[src/rtl/mcycle_pkg.sv]
// Shared constants for the multi-cycle control FSM: opcodes, states, instruction
// classes and the mux select encodings driven to the datapath.
package mcycle_pkg;

  localparam logic [6:0] ITYPE   = 7'b0010011;
  localparam logic [6:0] RTYPE   = 7'b0110011;
  localparam logic [6:0] BTYPE   = 7'b1100011;
  localparam logic [6:0] J_ITYPE = 7'b1100111;
  localparam logic [6:0] LOAD    = 7'b0000011;
  localparam logic [6:0] STORE   = 7'b0100011;
  localparam logic [6:0] JAL     = 7'b1101111;
  localparam logic [6:0] LUI     = 7'b0110111;
  localparam logic [6:0] AUIPC   = 7'b0010111;

  typedef enum logic [2:0] {
    FETCH   = 3'd0,
    DECODE  = 3'd1,
    EXECUTE = 3'd2,
    MEM     = 3'd3,
    WB      = 3'd4,
    TRAP    = 3'd5
  } state_e;

  typedef enum logic [3:0] {
    CLS_RTYPE, CLS_ITYPE, CLS_LUI, CLS_AUIPC, CLS_JAL,
    CLS_JALR, CLS_LOAD, CLS_STORE, CLS_BRANCH, CLS_ILLEGAL
  } cls_e;

  localparam logic [1:0] PC_SRC_PC4 = 2'd0;
  localparam logic [1:0] PC_SRC_ALU = 2'd1;

  localparam logic [1:0] WB_SEL_ALU = 2'd0;
  localparam logic [1:0] WB_SEL_MEM = 2'd1;
  localparam logic [1:0] WB_SEL_PC4 = 2'd2;

  localparam logic       ALU_A_REG  = 1'b0;
  localparam logic       ALU_A_PC   = 1'b1;
  localparam logic [1:0] ALU_B_REG  = 2'd0;
  localparam logic [1:0] ALU_B_IMM  = 2'd1;
  localparam logic [1:0] ALU_B_FOUR = 2'd2;

  typedef struct packed {
    logic       ir_we;
    logic       oldpc_we;
    logic       pc_we;
    logic       reg_we;
    logic       mem_req;
    logic       mem_we;
    logic [1:0] pc_src;
    logic [1:0] wb_sel;
  } ctrl_t;

endpackage

[src/rtl/mcycle_if.sv]
// Memory handshake between the control FSM (master) and the memory port (slave).
interface mcycle_if;
  logic mem_req;
  logic mem_we;
  logic mem_ready;

  modport master (output mem_req, output mem_we, input mem_ready);
  modport slave  (input mem_req, input mem_we, output mem_ready);
endinterface

[src/rtl/mcycle_decode.sv]
// Opcode to instruction-class map; anything unlisted is flagged illegal.
module mcycle_decode
  import mcycle_pkg::*;
(
  input  logic [6:0] opcode,
  output cls_e       cls,
  output logic       illegal
);

  always_comb begin
    cls = CLS_ILLEGAL;
    case (opcode)
      RTYPE:   cls = CLS_RTYPE;
      ITYPE:   cls = CLS_ITYPE;
      LUI:     cls = CLS_LUI;
      AUIPC:   cls = CLS_AUIPC;
      JAL:     cls = CLS_JAL;
      J_ITYPE: cls = CLS_JALR;
      LOAD:    cls = CLS_LOAD;
      STORE:   cls = CLS_STORE;
      BTYPE:   cls = CLS_BRANCH;
      default: cls = CLS_ILLEGAL;
    endcase
    illegal = (cls == CLS_ILLEGAL);
  end

endmodule

[src/rtl/mcycle_ctrl.sv]
// Multi-cycle RISC-V control FSM. Strobes are registered: a strobe issued by a
// state is seen on the following cycle. MCYCLE_TRAP_EN enables the TRAP state.
module mcycle_ctrl
  import mcycle_pkg::*;
#(
  parameter int MAX_WAIT = 15
) (
  input  logic       clk,
  input  logic       rst_n,
  input  logic [6:0] opcode,
  input  logic [2:0] func3,
  input  logic       func7,
  input  logic       br_cond,
  mcycle_if.master   mem,
  output logic       ir_we,
  output logic       oldpc_we,
  output logic       pc_we,
  output logic       reg_we,
  output logic [1:0] pc_src,
  output logic [1:0] wb_sel,
  output logic       alu_a_sel,
  output logic [1:0] alu_b_sel,
  output logic [2:0] alu_func3,
  output logic       alu_func7,
  output logic [6:0] alu_opcode,
  output logic [2:0] state,
  output logic       fault
);

  localparam logic [7:0] MAX_W = 8'(MAX_WAIT);

  state_e     state_q, state_d;
  ctrl_t      ctrl_q, ctrl_d;
  logic [7:0] wait_q, wait_d;
  cls_e       cls;
  logic       illegal, done, stall, timeout;
  logic       is_jump;

  mcycle_decode u_decode (.opcode(opcode), .cls(cls), .illegal(illegal));

  // mem_ready only counts while our own request is on the bus
  assign done    = ctrl_q.mem_req & mem.mem_ready;
  assign stall   = ctrl_q.mem_req & ~mem.mem_ready;
  assign is_jump = (cls == CLS_JAL) || (cls == CLS_JALR);

`ifdef MCYCLE_TRAP_EN
  localparam state_e ILLEGAL_NXT = TRAP;
  assign timeout = stall & (wait_q == MAX_W);
`else
  localparam state_e ILLEGAL_NXT = FETCH;
  assign timeout = 1'b0;
`endif

  always_ff @(posedge clk or negedge rst_n) begin
    if (!rst_n) state_q <= FETCH;
    else        state_q <= state_d;
  end

  always_comb begin
    state_d = state_q;
    unique case (state_q)
      FETCH:   if (done) state_d = DECODE;
               else if (timeout) state_d = TRAP;
      DECODE:  state_d = EXECUTE;
      EXECUTE: begin
        if (illegal) state_d = ILLEGAL_NXT;
        else begin
          case (cls)
            CLS_LOAD, CLS_STORE: state_d = MEM;
            CLS_BRANCH:          state_d = FETCH;
            default:             state_d = WB;
          endcase
        end
      end
      MEM:     if (done) state_d = (cls == CLS_STORE) ? FETCH : WB;
               else if (timeout) state_d = TRAP;
      WB:      state_d = FETCH;
      TRAP:    state_d = TRAP;
      default: state_d = FETCH;
    endcase
  end

  always_comb begin
    ctrl_d         = '0;
    ctrl_d.mem_req = (state_d == FETCH) || (state_d == MEM);
    ctrl_d.mem_we  = (state_d == MEM) && (cls == CLS_STORE);
    unique case (state_q)
      FETCH: begin
        ctrl_d.ir_we    = done;
        ctrl_d.oldpc_we = done;
      end
      EXECUTE: begin
        // branches and illegal-as-NOP both retire straight back to FETCH
        ctrl_d.pc_we  = (state_d == FETCH);
        ctrl_d.pc_src = (cls == CLS_BRANCH && br_cond) ? PC_SRC_ALU : PC_SRC_PC4;
      end
      MEM: ctrl_d.pc_we = done && (cls == CLS_STORE);
      WB: begin
        ctrl_d.reg_we = 1'b1;
        ctrl_d.pc_we  = 1'b1;
        ctrl_d.pc_src = is_jump ? PC_SRC_ALU : PC_SRC_PC4;
        ctrl_d.wb_sel = (cls == CLS_LOAD) ? WB_SEL_MEM :
                        is_jump           ? WB_SEL_PC4 : WB_SEL_ALU;
      end
      default: ;
    endcase
  end

  always_comb begin
    wait_d = wait_q;
    if ((state_d == FETCH || state_d == MEM) && state_d != state_q) wait_d = '0;
    else if (stall && wait_q != MAX_W)                              wait_d = wait_q + 8'd1;
  end

  always_ff @(posedge clk or negedge rst_n) begin
    if (!rst_n) begin
      ctrl_q <= '0;
      wait_q <= '0;
    end else begin
      ctrl_q <= ctrl_d;
      wait_q <= wait_d;
    end
  end

`ifdef MCYCLE_TRAP_EN
  logic fault_q, fault_d;
  always_comb fault_d = fault_q | (state_d == TRAP);
  always_ff @(posedge clk or negedge rst_n) begin
    if (!rst_n) fault_q <= 1'b0;
    else        fault_q <= fault_d;
  end
  assign fault = fault_q;
`else
  assign fault = 1'b0;
`endif

  // ALU controls: outside EXECUTE the ALU computes old PC + 4
  always_comb begin
    alu_opcode = ITYPE;
    alu_func3  = 3'b000;
    alu_func7  = 1'b0;
    alu_a_sel  = ALU_A_PC;
    alu_b_sel  = ALU_B_FOUR;
    if (state_q == EXECUTE) begin
      case (cls)
        CLS_RTYPE: begin
          alu_opcode = opcode; alu_func3 = func3; alu_func7 = func7;
          alu_a_sel  = ALU_A_REG; alu_b_sel = ALU_B_REG;
        end
        CLS_ITYPE: begin
          alu_opcode = opcode; alu_func3 = func3;
          alu_func7  = (func3 == 3'b101) & func7;
          alu_a_sel  = ALU_A_REG; alu_b_sel = ALU_B_IMM;
        end
        CLS_LUI, CLS_AUIPC: begin
          alu_opcode = opcode; alu_func3 = func3;
          alu_a_sel  = (cls == CLS_AUIPC) ? ALU_A_PC : ALU_A_REG;
          alu_b_sel  = ALU_B_IMM;
        end
        CLS_JALR, CLS_LOAD, CLS_STORE: begin
          alu_a_sel = ALU_A_REG; alu_b_sel = ALU_B_IMM;
        end
        CLS_JAL, CLS_BRANCH: begin
          alu_a_sel = ALU_A_PC; alu_b_sel = ALU_B_IMM;
        end
        default: ;
      endcase
    end
  end

  assign mem.mem_req = ctrl_q.mem_req;
  assign mem.mem_we  = ctrl_q.mem_we;
  assign ir_we       = ctrl_q.ir_we;
  assign oldpc_we    = ctrl_q.oldpc_we;
  assign pc_we       = ctrl_q.pc_we;
  assign reg_we      = ctrl_q.reg_we;
  assign pc_src      = ctrl_q.pc_src;
  assign wb_sel      = ctrl_q.wb_sel;
  assign state       = state_q;

endmodule

[src/flat_wrapper.sv]
// flat-port wrapper written by rule: the top's interface ports become plain ports
module mcycle_ctrl_flat import mcycle_pkg::*;
#(
  parameter int MAX_WAIT = 15
)
  (clk, rst_n, opcode, func3, func7, br_cond, ir_we, oldpc_we, pc_we, reg_we, pc_src, wb_sel, alu_a_sel, alu_b_sel, alu_func3, alu_func7, alu_opcode, state, fault, mem_mem_req, mem_mem_we, mem_mem_ready);
  mcycle_if mem_i ();
  input  logic clk;
  input  logic rst_n;
  input  logic [6:0] opcode;
  input  logic [2:0] func3;
  input  logic func7;
  input  logic br_cond;
  output logic ir_we;
  output logic oldpc_we;
  output logic pc_we;
  output logic reg_we;
  output logic [1:0] pc_src;
  output logic [1:0] wb_sel;
  output logic alu_a_sel;
  output logic [1:0] alu_b_sel;
  output logic [2:0] alu_func3;
  output logic alu_func7;
  output logic [6:0] alu_opcode;
  output logic [2:0] state;
  output logic fault;
  output wire logic [$bits(mem_i.mem_req)-1:0] mem_mem_req;
  output wire logic [$bits(mem_i.mem_we)-1:0] mem_mem_we;
  input wire logic [$bits(mem_i.mem_ready)-1:0] mem_mem_ready;
  assign mem_mem_req = mem_i.mem_req;
  assign mem_mem_we = mem_i.mem_we;
  assign mem_i.mem_ready = mem_mem_ready;
  mcycle_ctrl #(.MAX_WAIT(MAX_WAIT)) u_core (.clk(clk), .rst_n(rst_n), .opcode(opcode), .func3(func3), .func7(func7), .br_cond(br_cond), .mem(mem_i), .ir_we(ir_we), .oldpc_we(oldpc_we), .pc_we(pc_we), .reg_we(reg_we), .pc_src(pc_src), .wb_sel(wb_sel), .alu_a_sel(alu_a_sel), .alu_b_sel(alu_b_sel), .alu_func3(alu_func3), .alu_func7(alu_func7), .alu_opcode(alu_opcode), .state(state), .fault(fault));
endmodule
[config.mk]
export PLATFORM = asap7
export DESIGN_NAME = mcycle_ctrl_flat
export DESIGN_NICKNAME = d
export VERILOG_FILES = /design/src/rtl/mcycle_pkg.sv /design/src/rtl/mcycle_if.sv /design/src/rtl/mcycle_decode.sv /design/src/rtl/mcycle_ctrl.sv /design/src/flat_wrapper.sv
export SDC_FILE = /design/constraint.sdc
export NUM_CORES = 1
export LEC_CHECK = 0
export ABC_AREA = 1
export BUFFER_PORTS_ARGS = -buffer_cell BUFx4_ASAP7_75t_R
export CAP_MARGIN = 5
export CORE_ASPECT_RATIO = 0.8
export CORE_UTILIZATION = 25
export CORNER = BC
export CTS_CLUSTER_SIZE = 16
export DETAILED_ROUTE_END_ITERATION = 10
export HOLD_SLACK_MARGIN = 2.0
export SLEW_MARGIN = 10
export SYNTH_ARGS = -nofsm -noshare
export SYNTH_HDL_FRONTEND = slang
export SYNTH_SLANG_ARGS = --single-unit
[constraint.sdc]
# times in ps, capacitances in fF
create_clock -name clk -period 150 [get_ports clk]
set_input_delay 7.5 -clock clk [delete_from_list [all_inputs] [get_ports clk]]
set_output_delay 7.5 -clock clk [all_outputs]
set_load 2 [all_outputs]
* Word-level counts from Yosys, hierarchy flattened
Index checks and enable logic that the tools add are counted.
Operators by class: equal/unequal tests 25, mux-type cells 27, bitwise logic cells 2, reduce and logical (&&, ||, !) cells 13
Operators by type and width (count):
- one-hot mux 4 bit (9 select lines) | 1
- == test 7 x 6 -> 1 bit, second input constant | 3
- == test 7 bit, second input constant | 3
- two-way mux 3 bit | 6
- == test 4 x 3 -> 1 bit, second input constant | 4
- one-hot mux 3 bit (5 select lines) | 1
- == test 7 x 5 -> 1 bit, second input constant | 2
- two-way mux 7 bit | 2
- two-way mux 2 bit | 5
- == test 3 x 2 -> 1 bit, second input constant | 3
- == test 3 bit, second input constant | 3
- == test 4 x 2 -> 1 bit, second input constant | 2
- == test 4 bit, second input constant | 2
- one-hot mux 2 bit (2 select lines) | 2
- OR reduction 8 bit | 1
- == test 7 x 2 -> 1 bit, second input constant | 1
- logical NOT 3 bit | 2
- two-way mux 1 bit | 6
- one-hot mux 3 bit (2 select lines) | 1
- OR reduction 5 bit | 1
- == test 4 x 1 -> 1 bit, second input constant | 1
- logical NOT 4 bit | 1
- one-hot mux 1 bit (2 select lines) | 2
- OR reduction 2 bit | 2
- other kinds (6) | 10
Storage, ports and cells: bits in registers 13, input bits 15, output and inout bits 28, word-level logic and storage cells 76

* Longest topological paths before layout
Gate-level depths: netlist (run 1).
word-level depth 9, gate-level depth with buffers 10, gate-level depth less buffers 10

* Cells and area by module
A second synthesis (run 1) with hierarchy kept.
Unflattened totals: cell total of the unflattened synthesis 147, area, all modules 17.656 um2
By module, submodules not included:
- mcycle_ctrl | instances 1, cells each 108, area each 13.457 um2, sequential area each 4.170 um2
- mcycle_decode | instances 1, cells each 39, area each 4.199 um2, sequential area each 0.000 um2

* Least setup slack after synthesis (run 1)
OpenSTA, ideal clock, no wires.
path type register -> register, from register u_core.state_q[1] (netlist: u_core.state[1]), to register u_core.ctrl_q (netlist bit u_core.mem.mem_req), data arrival time 158.7 ps, path slack -14.0 ps, stages on the path, launching flop included 7, period minus slack after synthesis 164.0 ps, path through DFFASRHQNx1 INVx2 AND3x1 INVx2 AOI21x1 AOI21x1 AO21x2
RTL lines:
- from (decl) | RTL line mcycle_ctrl.sv:32 | state_e state_q, state_d;
- from (signal assigned) | RTL line mcycle_ctrl.sv:56 | else state_q <= state_d;
- to (signal assigned) | RTL line mcycle_ctrl.sv:120 | ctrl_q <= ctrl_d;
- to (decl) | RTL line mcycle_ctrl.sv:33 | ctrl_t ctrl_q, ctrl_d;

* Final worst setup path (run 1)
from register u_core.state_q[1] (netlist: u_core.state[1]), to output port alu_opcode[5]
On the way: cells in the longest elaborated chain, start to end 2
RTL lines:
- == test 3 x 2 -> 1 bit | RTL line mcycle_ctrl.sv:144 | if (state_q == EXECUTE) begin
- two-way mux 7 bit | RTL line mcycle_ctrl.sv:144
- to (decl) | RTL line flat_wrapper.sv:24 | output logic [6:0] alu_opcode;
No other way between the ends.

==> flow_metrics.py, run 1 <==
metrics = {
    "run_status": {
        "status": "finished, violations left",
        "violations": "negative setup slack",
    },
    "synth": {
        "syn_area_um2": 15.1,
        "netlist-cell-type-count": 28,
        "synth_top_area_share_pct": 27.6,
        "yosys-top-cells-area": "DFFASRHQNx1 (28%), NAND2x2 (8.7%), NAND2x1 (6.9%), AND2x2 (5.8%), INVx1 (5.8%)",
        "synth_commonest_cells": "INVx1 (20), NAND2x1 (12), DFFASRHQNx1 (11), INVx2 (11), AND2x2 (10)",
        "synthFlopType": "DFFASRHQNx1",
        "synth_seq_cells": 11,
        "synth.most_common_cell": "INVx1",
        "synth_cells": 133,
        "yosysSeqAreaShare_pct": 27.6,
        "avgSynthCellArea_um2": 0.114,
        "synthArstFlopShare_pct": 100,
        "yosysTopAreaCell": "DFFASRHQNx1",
        "ys_warn_count": 1,
    },
    "floorplan": {
        "die_h_um": 8.96,
        "initial_utilization_pct": 25.9,
        "fp-row-count": 25,
        "die_area_um2": 95.8,
        "core_um2": 58.3,
        "ios": 43,
        "die_x_um": 10.7,
    },
    "flow_run": {
        "maxCapViolations": 0,
    },
    "clock_network": {
        "cts_tree": "done",
        "numCtsBuffers": 3,
        "cts_root_buf": "BUFx2",
        "clockBufferDepth": 2,
        "clock-sinks": 11,
        "cts_max_level": 1,
        "insertion_delay_ps": 29,
        "clk_pin_slew_ps": 15,
    },
    "worst_setup_path": {
        "r2r_cells": 8,
        "required_ps": 143,
        "r2r_setup_slack_ps": -14,
        "path_delay_family": "simple AND/OR/NAND/NOR gates",
        "cp_max_fo": 6,
        "cpPeakStageDelay_ps": 46,
        "path_buf_inv": 3,
        "crit_type": "reg -> out",
        "arrival_ps": 165,
        "slowest_stage": "DFFASRHQNx1",
        "r2r-start": "u_core.state[1]$_DFF_PN0_",
        "rr_endpoint": "u_core.pc_we$_DFF_PN0_",
        "endpoint_kind": "output port",
        "path_cells": "INVx2 > AND3x4 > INVx4 > NOR2x2 > AND2x2 > BUFx4f",
        "cp-start-kind": "register",
    },
    "placed_design": {
        "pre_cts_ws_ps": -17.2,
        "port_buffers": 35,
        "hpwl_um": 260,
        "globalplace.congestion": 0.522,
    },
    "grt": {
        "grt-ovfl-total": 0,
        "grt_first_pass_wirelength_um": 509,
        "grt_pass1_vias": 1201,
        "grt_max_degree": 12,
        "track_usage_pct": 4.05,
    },
    "route": {
        "drtIter0Drc": 24,
        "drc_errors": 0,
        "ant_nets": 0,
        "vias": 1176,
        "drt_wl_total_um": 290,
        "wl_per_cell_um": 1.13,
        "avgViaCountPerCell": 4.59,
        "drt_pass1_iterations": 3,
    },
    "finish": {
        "area.growth.synth_to_final_pct": 53.9,
        "final_core_util_pct": 39.9,
        "final_layout_size_suffix_gt1_share_pct": 54.4,
        "fillers": 300,
        "antenna_cells": 0,
        "nNetsFinal": 222,
    },
    "timing": {
        "setup_violations": 12,
        "slew_violations": 0,
        "rsz0062_at_grt": "yes",
        "hold_viol_final": 0,
        "finalCritPeriodShare_pct": 115,
        "fin_ws_ps": -22.8,
        "finalCriticalPeriod_ps": 173,
        "relSlewSlack_pct": 88.4,
        "fmax_mhz": 5790,
        "finalSetupTns_ps": -220,
        "skew_ps": 1.71,
        "worst_slew_pin_slew_ps": 37.2,
    },
    "pwr": {
        "leakagePower_nw": 16.4,
        "ir_worst_vdd_uv": 1850,
        "p_per_area_mw_per_mm2": 8290,
        "finalPower_mw": 0.193,
    },
    "hold_path": {
        "hp-class": "in -> async",
    },
}
-- per-stage QoR --
stage / std cells / hold slack (ps) / area, um2
finish: 256 / 6.11 / 23.3
floorplan: 149 / -9.40 / 16.0
detailed placement: 245 / 17.0 / 22.1
CTS: 254 / 5.98 / 23.1
global route: 256 / 6.59 / 23.3
global placement: 245 / 17.2 / 22.1
-- per-layer routing --
metal	GRT usage [%]	wire length [um]
M7	0	0
M6	0	0
M5	1.50	11
M4	2.41	42
M3	6.94	114
M2	9.07	121
-- cells by family (layout without fill, tap and decap cells) --
family / count (synthesis) / in the layout / synth area share (%)
AO/OA/AOI/OAI: 17 / 17 / 12.7
AND/OR/NAND/NOR: 61 / 61 / 43.4
other: 2 / 18 / 0.578
buffers and inverters: 42 / 99 / 15.8
flip-flops: 11 / 11 / 27.6
-- how the worst max path moves through the flow --
stage | from | to | slack [ps] | depth (start not counted)
global placement | opcode[1] | alu_opcode[2] | -16 | 9
detailed placement | opcode[1] | alu_func3[1] | -17 | 9
floorplan | u_core.state[1]$_DFF_PN0_ | u_core.pc_we$_DFF_PN0_ | -2 | 7
CTS | u_core.state[1]$_DFF_PN0_ | alu_b_sel[0] | -24 | 6
finish | u_core.state[1]$_DFF_PN0_ | alu_opcode[5] | -23 | 6
global route | u_core.state[1]$_DFF_PN0_ | alu_opcode[5] | -29 | 6
-- tightest hold or removal path, delay by kind of cell --
| kind | cells | cell delay (ps) |
|---|---|---|
| buf+inv | 3 | 49 |
-- cell usage in the layout, fill, tap and decap left out, types with 2 or more instances in the layout --
master / instances
AND3x2: 2
TIEHIx1: 14
TIELOx1: 4
BUFx4f: 3
NAND2x1: 12
BUFx4: 27
AO21x1: 2
BUFx3: 25
NOR2x2: 5
AND3x1: 3
INVx3: 2
NOR3x1: 3
AND2x2: 10
OAI21x1: 6
BUFx6f: 6
OR5x1: 2
INVx1: 19
NOR2x1: 9
NAND2x2: 9
AOI21x1: 5
DFFASRHQNx1: 11
OR2x2: 2
BUFx2: 6
INVx2: 10
-- report_power, final --
part / internal [mW] / total [mW] / leakage (nW) / switching [mW]
registers: 0.0656 / 0.0656 / 1.15 / 0
clock network: 0.0353 / 0.0706 / 0.174 / 0.0352
logic: 0.0243 / 0.0569 / 15.1 / 0.0325
-- registers in the layout, indices dropped and copies added (netlist names) --
register / count
u_core.pc_src: 1
u_core.reg_we: 1
u_core.state: 3
u_core.mem.mem_req: 1
u_core.mem.mem_we: 1
u_core.ir_we: 1
u_core.pc_we: 1
u_core.wb_sel: 2
-- what timing repair did --
item,CTS,global route
endpoints found under the hold margin,11,0
pin swaps,9,4
hold buffers,2,0
setup buffers,3,2
endpoints found under the setup margin,11,16
gates resized for setup,14,3
-- layout make-up --
cell class / instances / area, um2 / area share, %
inverter: 32 / 1.65 / 7.08
multi-input combinational: 78 / 8.62 / 37.0
clock buffer: 4 / 0.292 / 1.25
tie: 18 / 0.787 / 3.38
timing repair buffer: 63 / 6.31 / 27.1
sequential: 11 / 4.17 / 17.9
tap: 50 / 1.46 / 6.26
No activity file was read; power rests on OpenSTA's default activity.
==> run 2: changes to the inputs <==
--- a/config.mk
+++ b/config.mk
@@ -13,6 +13,7 @@
 export CORNER = BC
 export CTS_CLUSTER_SIZE = 16
 export DETAILED_ROUTE_END_ITERATION = 10
+export GPL_TIMING_DRIVEN = 0
 export HOLD_SLACK_MARGIN = 2.0
 export SLEW_MARGIN = 10
 export SYNTH_ARGS = -nofsm -noshare
==> constraint.sdc (replaced) <==
# times in ps, capacitances in fF
create_clock -name clk -period 148 [get_ports clk]
set_input_delay 7.4 -clock clk [delete_from_list [all_inputs] [get_ports clk]]
set_output_delay 7.4 -clock clk [all_outputs]
set_load 2 [all_outputs]
==> run 2 against run 1 <==
The flow still finishes with violations (negative setup slack); combinational power is essentially flat; cell count shrank 2.0%; count of clock-buffer cells in the layout is the same; wire length grew 1.4%; non-clock buffer count shrank 5; largest cell class unchanged; largest power group unchanged; highest routed layer unchanged.
==> flow_metrics.py, run 2 (synthesized netlist as in run 1, its figures left out) <==
metrics = {
    "run_status": {
        "status": "finished, violations left",
        "violations": "negative setup slack",
    },
    "hold_path": {
        "hp-class": "in -> async",
    },
    "grt": {
        "grt_pass1_vias": 1126,
        "track_usage_pct": 3.92,
        "grt_first_pass_wirelength_um": 475,
        "grt-ovfl-total": 0,
        "grt_max_degree": 12,
    },
    "worst_setup_path": {
        "cp_max_fo": 6,
        "slowest_stage": "DFFASRHQNx1",
        "path_delay_family": "simple AND/OR/NAND/NOR gates",
        "endpoint_kind": "output port",
        "crit_type": "reg -> out",
        "path_buf_inv": 3,
        "r2r_cells": 7,
        "arrival_ps": 162,
        "cpPeakStageDelay_ps": 46,
        "crit_cells": 6,
        "cp-start-kind": "register",
        "required_ps": 141,
        "path_cells": "INVx2 > AND3x4 > INVx4 > NOR2x2 > AND2x2 > BUFx6f",
    },
    "finish": {
        "final_core_util_pct": 39.6,
        "nNetsFinal": 217,
        "fillers": 317,
        "antenna_cells": 0,
        "largest_register_ffs": 3,
        "final_area_um2": 23.1,
        "final_layout_size_suffix_gt1_share_pct": 53.7,
        "final_common_cell": "BUFx4",
        "layout_common_cells": "BUFx4 (27), INVx1 (19), BUFx2 (14), TIEHIx1 (14)",
        "area.growth.synth_to_final_pct": 52.4,
    },
    "pwr": {
        "p_seq_share_pct": 34.0,
        "leakagePower_nw": 16.0,
        "p_per_area_mw_per_mm2": 8480,
        "switchingPower_mw": 0.0693,
        "pwr-share-comb_pct": 29.1,
        "clkPwrFrac_pct": 36.9,
        "ir_worst_vdd_uv": 1490,
        "switching_share_pct": 35.4,
        "p_int_mw": 0.126,
    },
    "timing": {
        "setup_violations": 15,
        "fmax_mhz": 5900,
        "rsz0062_at_grt": "yes",
        "finalCriticalPeriod_ps": 169,
        "finalCritPeriodShare_pct": 115,
        "skew_ps": 1.71,
        "worst_slew_pin_slew_ps": 36.8,
        "whs_ps": 5.39,
        "relSlewSlack_pct": 88.5,
        "hold_viol_final": 0,
        "fin_ws_ps": -21.5,
        "slew_violations": 0,
    },
    "route": {
        "drt_wl_total_um": 294,
        "wl_per_cell_um": 1.17,
        "vias": 1138,
        "avgViaCountPerCell": 4.53,
        "drc_errors": 0,
        "drt_pass1_iterations": 2,
        "drtIter0Drc": 28,
        "ant_nets": 0,
    },
    "clock_network": {
        "insertion_delay_ps": 29,
        "cts_root_buf": "BUFx2",
        "cts_max_level": 1,
        "cts_tree": "done",
        "clockBufferDepth": 2,
        "numCtsBuffers": 3,
        "clk_pin_slew_ps": 15,
        "clock-sinks": 11,
    },
    "floorplan": {
        "die_x_um": 10.7,
        "fp-row-count": 25,
        "die_area_um2": 95.8,
        "die_h_um": 8.96,
        "initial_utilization_pct": 25.9,
        "core_um2": 58.3,
        "ios": 43,
    },
    "placed_design": {
        "dpl_cell_area_um2": 20.9,
        "hpwl_um": 252,
        "port_buffers": 34,
        "globalplace.congestion": 0.507,
        "pre_cts_ws_ps": -21.2,
    },
    "flow_run": {
        "maxCapViolations": 0,
    },
}
## run 2: cell count changes in the layout (fill, tap and decap cells not counted), sizes merged
cell  before  now
BUF       67   62
## run 2: timing repair
item / CTS / global route
endpoints found under the setup margin: 13 / 15
hold endpoints to repair: 11 / 0
pin swaps: 11 / 5
gates resized for setup: 18 / 3
setup buffers: 12 / 1
hold buffers: 2 / 0
## run 2: worst paths after layout
| check | from | end | slack [ps] |
|---|---|---|---|
| worst max register to register | u_core.state[0]$_DFF_PN0_ | u_core.pc_we$_DFF_PN0_ | -13 |
| min in group clk | br_cond | u_core.pc_src[0]$_DFF_PN0_ | 8 |
| worst min-delay path | rst_n | u_core.reg_we$_DFF_PN0_ | 5 |
| worst min register to register | u_core.mem.mem_req$_DFF_PN0_ | u_core.ir_we$_DFF_PN0_ | 78 |
| worst max-delay path | u_core.state[1]$_DFF_PN0_ | alu_func3[0] | -21 |
| max in group asynchronous | rst_n | u_core.state[1]$_DFF_PN0_ | 132 |
## run 2: worst register-to-register path, delay by kind of cell (launching register included)
| family | cells | stage delay [ps] |
|---|---|---|
| flip-flops | 1 | 45 |
| AO/OA/AOI/OAI | 1 | 8 |
| AND/OR/NAND/NOR | 4 | 78 |
| buffers and inverters | 2 | 27 |
## run 2: per-stage QoR
step | power, mW | setup TNS [ps] | cells
CTS | 0.195 | -224 | 250
global route | 0.202 | -300 | 251
floorplan | 0.103 | -7.64 | 149
global placement | 0.123 | -177 | 233
finish | 0.196 | -229 | 251
detailed placement | 0.123 | -177 | 233
## run 2: power groups by stage
stage | clock network [mW] | logic (mW) | registers, mW
5_1_grt | 0.0763 | 0.0596 | 0.0664
3_5_place_dp | 0 | 0.0548 | 0.0683
4_1_cts | 0.0724 | 0.0564 | 0.0665
6_report | 0.0723 | 0.0569 | 0.0665
2_1_floorplan | 0 | 0.0346 | 0.0683
3_3_place_gp | 0 | 0.0547 | 0.0683
## run 2: layer usage
| layer | GRT usage [%] | up-vias | wire [um] |
|---|---|---|---|
| M1 | - | 512 | - |
| M2 | 8.55 | 545 | 120 |
| M3 | 6.84 | 66 | 122 |
| M4 | 2.63 | 15 | 41 |
| M5 | 1.27 | 0 | 10 |
| M6 | 0 | 0 | 0 |
| M7 | 0 | - | 0 |
## run 2: layout make-up
cell class / instances / area, um2 / area share [%]
Timing Repair Buffer: 49 / 5.06 / 21.9
Sequential cell: 11 / 4.17 / 18.1
Multi-Input combinational cell: 78 / 8.89 / 38.6
Clock buffer: 4 / 0.292 / 1.26
Tie cell: 18 / 0.787 / 3.41
Tap cell: 50 / 1.46 / 6.32
Inverter: 32 / 1.68 / 7.27
Buffer: 9 / 0.729 / 3.16
==> run 3: changes to the inputs <==
--- a/config.mk
+++ b/config.mk
@@ -5,16 +5,17 @@
 export SDC_FILE = /design/constraint.sdc
 export NUM_CORES = 1
 export LEC_CHECK = 0
-export ABC_AREA = 1
+export ABC_AREA = 0
 export BUFFER_PORTS_ARGS = -buffer_cell BUFx4_ASAP7_75t_R
 export CAP_MARGIN = 5
 export CORE_ASPECT_RATIO = 0.8
-export CORE_UTILIZATION = 25
+export CORE_UTILIZATION = 43
 export CORNER = BC
 export CTS_CLUSTER_SIZE = 16
 export DETAILED_ROUTE_END_ITERATION = 10
 export GPL_TIMING_DRIVEN = 0
 export HOLD_SLACK_MARGIN = 2.0
+export PLACE_DENSITY = 0.77
 export SLEW_MARGIN = 10
 export SYNTH_ARGS = -nofsm -noshare
 export SYNTH_HDL_FRONTEND = slang
==> run 3 against run 2 <==
The run still ends with negative setup slack unresolved; core utilization increased by 35 points; worst setup slack got worse by 25 ps; sequential share of layout area increased by 3.0 points; via count decreased by 3.0%; count of clock-buffer cells in the layout unchanged; critical path depth increased by 1; die area decreased by 45%; cell area decreased by 14%; critical endpoint is now alu_opcode[5]; largest power group unchanged.
==> flow_metrics.py, run 3 <==
metrics = {
    "synth": {
        "yosysSeqAreaShare_pct": 35.4,
        "synth_cells": 98,
        "synth-xor-area-share_pct": 0,
        "synthArstFlopShare_pct": 100,
        "synth_commonest_cells": "INVx1 (14), DFFASRHQNx1 (11), BUFx2 (10), AND2x2 (7)",
        "synth_compound_gate_area_share_pct": 16.3,
        "netlist-cell-type-count": 24,
        "avgSynthCellArea_um2": 0.120,
        "synthAdderAreaFrac_pct": 0,
        "synthFlopType": "DFFASRHQNx1",
        "yosys-top-cells-area": "DFFASRHQNx1 (35%), BUFx2 (6.2%), AND4x2 (5.9%), AND2x2 (5.2%), INVx1 (5.2%)",
        "synth-simple-area-share_pct": 33.4,
        "synth_top_area_share_pct": 35.4,
        "yosysTopAreaCell": "DFFASRHQNx1",
        "synth.most_common_cell": "INVx1",
        "synth_seq_cells": 11,
        "syn_area_um2": 11.8,
        "ys_warn_count": 1,
        "synth_comb_area_leader": "simple AND/OR/NAND/NOR gates",
    },
    "worst_setup_path": {
        "slowest_stage": "DFFASRHQNx1",
        "path_delay_family": "simple AND/OR/NAND/NOR gates",
        "path_common_cell": "BUFx6f",
        "r2r_cells": 9,
        "r2r-start": "u_core.state[1]$_DFF_PN0_",
        "arrival_ps": 187,
        "critical_path.startpoint": "u_core.state[1]$_DFF_PN0_",
        "crit_type": "reg -> out",
        "critPathCapture": "alu_opcode[5]",
        "rr_endpoint": "u_core.pc_we$_DFF_PN0_",
        "crit_cells": 7,
        "cp-start-kind": "register",
        "endpoint_kind": "output port",
        "cpPeakStageDelay_ps": 43,
        "path_cells": "BUFx6f > INVx5 > AND3x4 > AND4x2 > BUFx6f > AND2x2 > BUFx6f",
        "required_ps": 141,
        "r2r_setup_slack_ps": -25,
        "path_buf_inv": 4,
        "cp_max_fo": 4,
    },
    "route": {
        "drt_wl_total_um": 281,
        "avgViaCountPerCell": 5.39,
        "wl_per_cell_um": 1.37,
        "drtIter0Drc": 36,
        "drc_errors": 0,
        "vias": 1104,
        "drt_pass1_iterations": 2,
        "ant_nets": 0,
    },
    "floorplan": {
        "fp-row-count": 17,
        "die_h_um": 6.68,
        "die_x_um": 7.85,
        "core_um2": 26.5,
        "ios": 43,
        "initial_utilization_pct": 44.4,
        "die_area_um2": 52.5,
    },
    "finish": {
        "final_common_cell": "BUFx4",
        "final_area_um2": 19.8,
        "layoutNonFillerInstCount": 205,
        "largest_register_ffs": 3,
        "final_layout_size_suffix_gt1_share_pct": 59.1,
        "final_core_util_pct": 74.7,
        "antenna_cells": 0,
        "area.growth.synth_to_final_pct": 68.2,
        "nNetsFinal": 187,
        "layout_common_cells": "BUFx4 (26), BUFx2 (16), BUFx6f (14), INVx1 (14), TIEHIx1 (14)",
    },
    "clock_network": {
        "clockBufferDepth": 2,
        "numCtsBuffers": 3,
        "cts_root_buf": "BUFx2",
        "clock-sinks": 11,
        "cts_tree": "done",
        "clk_pin_slew_ps": 16,
        "insertion_delay_ps": 30,
        "cts_max_level": 1,
    },
    "timing": {
        "rsz0062_at_grt": "yes",
        "setup_violations": 16,
        "hold_viol_final": 0,
        "fin_ws_ps": -46.8,
        "fmax_mhz": 5130,
        "finalSetupTns_ps": -482,
        "finalCriticalPeriod_ps": 195,
        "skew_ps": 2.83,
        "finalCritPeriodShare_pct": 132,
        "worst_slew_pin_slew_ps": 33.9,
        "relSlewSlack_pct": 89.4,
        "slew_violations": 0,
    },
    "hold_path": {
        "hp-class": "in -> async",
    },
    "pwr": {
        "p_per_area_mw_per_mm2": 9080,
        "ir_worst_vdd_uv": 7220,
        "leakagePower_nw": 15.2,
    },
    "run_status": {
        "status": "finished, violations left",
        "violations": "negative setup slack",
    },
    "placed_design": {
        "globalplace.congestion": 0.477,
        "dpl.cell_count": 183,
        "port_buffers": 35,
        "pre_cts_ws_ps": -26.5,
        "dpl_cell_area_um2": 17.1,
        "hpwl_um": 211,
    },
    "grt": {
        "grt_max_degree": 12,
        "grt-ovfl-total": 0,
        "track_usage_pct": 6.82,
        "grt_pass1_vias": 1087,
        "grt_first_pass_wirelength_um": 444,
    },
    "flow_run": {
        "maxCapViolations": 0,
    },
}
==> run 3: changes by cell type in the layout (fill, tap and decap cells not counted), sizes merged, moves of 5 or more <==
| cell | change |
|---|---|
| OA21 | +5 |
| BUF | +6 |
| NAND2 | -17 |
| AND4 | +8 |
| INV | -15 |
| NOR2 | -10 |
==> run 3: repair_timing <==
item	CTS	global route
setup buffers	14	4
pin swaps	12	4
gates resized for setup	26	5
hold buffers	4	0
hold endpoints to repair	13	0
endpoints found under the setup margin	12	17
==> run 3: worst register-to-register path: stages (launching register included) <==
cell	delay, ps
DFFASRHQNx1	43
BUFx6f	15
INVx5	5
AND3x4	20
BUFx3	14
BUFx6f	12
OAI21x1	8
BUFx3	17
OAI21x1	12
OAI21x1	11
==> run 3: cell families after synthesis <==
family / count (synthesis)
buffers and inverters: 28
AO/OA/AOI/OAI: 18
AND/OR/NAND/NOR: 39
other: 2
flip-flops: 11
==> run 3: worst min-delay path by stage <==
stage           from                        end  slack [ps]  cells after the start
2_1_floorplan  rst_n     u_core.ir_we$_DFF_PN0_         -10                      0
3_3_place_gp   rst_n  u_core.state[0]$_DFF_PN0_          16                      1
3_5_place_dp   rst_n  u_core.state[0]$_DFF_PN0_          16                      1
4_1_cts        rst_n  u_core.state[0]$_DFF_PN0_           4                      3
5_1_grt        rst_n  u_core.state[1]$_DFF_PN0_           4                      3
6_report       rst_n  u_core.state[1]$_DFF_PN0_           4                      3
==> run 3: layer usage <==
metal | wire length (um) | share of wire (%) | global-route usage [%] | up-vias
M1 | - | - | - | 442
M2 | 85 | 30 | 12.5 | 548
M3 | 132 | 47 | 13.7 | 90
M4 | 38 | 14 | 2.93 | 24
M5 | 25 | 8.9 | 4.58 | 0
M6 | 0 | 0 | 0 | 0
M7 | 0 | 0 | 0 | -
==> run 3: where the power goes <==
group	leakage [nW]	internal (mW)	switching, mW
clock network	0.174	0.0358	0.0355
logic	13.8	0.0208	0.0213
registers	1.15	0.0665	0
total	15.2	0.123	0.0568
==> run 3: final cells by class <==
cell class / instances / area, um2
fill: 143 / 6.71
multi-input combinational: 57 / 6.04
timing repair buffer: 54 / 5.83
sequential: 11 / 4.17
tap: 34 / 0.991
buffer: 10 / 0.875
inverter: 17 / 0.831
tie: 18 / 0.787
clock buffer: 4 / 0.292
==> run 3: through the flow <==
| step | power (mW) | hold slack (ps) |
|---|---|---|
| global placement | 0.107 | 16.0 |
| detailed placement | 0.107 | 16.2 |
| floorplan | 0.0872 | -9.50 |
| finish | 0.180 | 3.65 |
| global route | 0.186 | 4.18 |
| CTS | 0.179 | 3.96 |
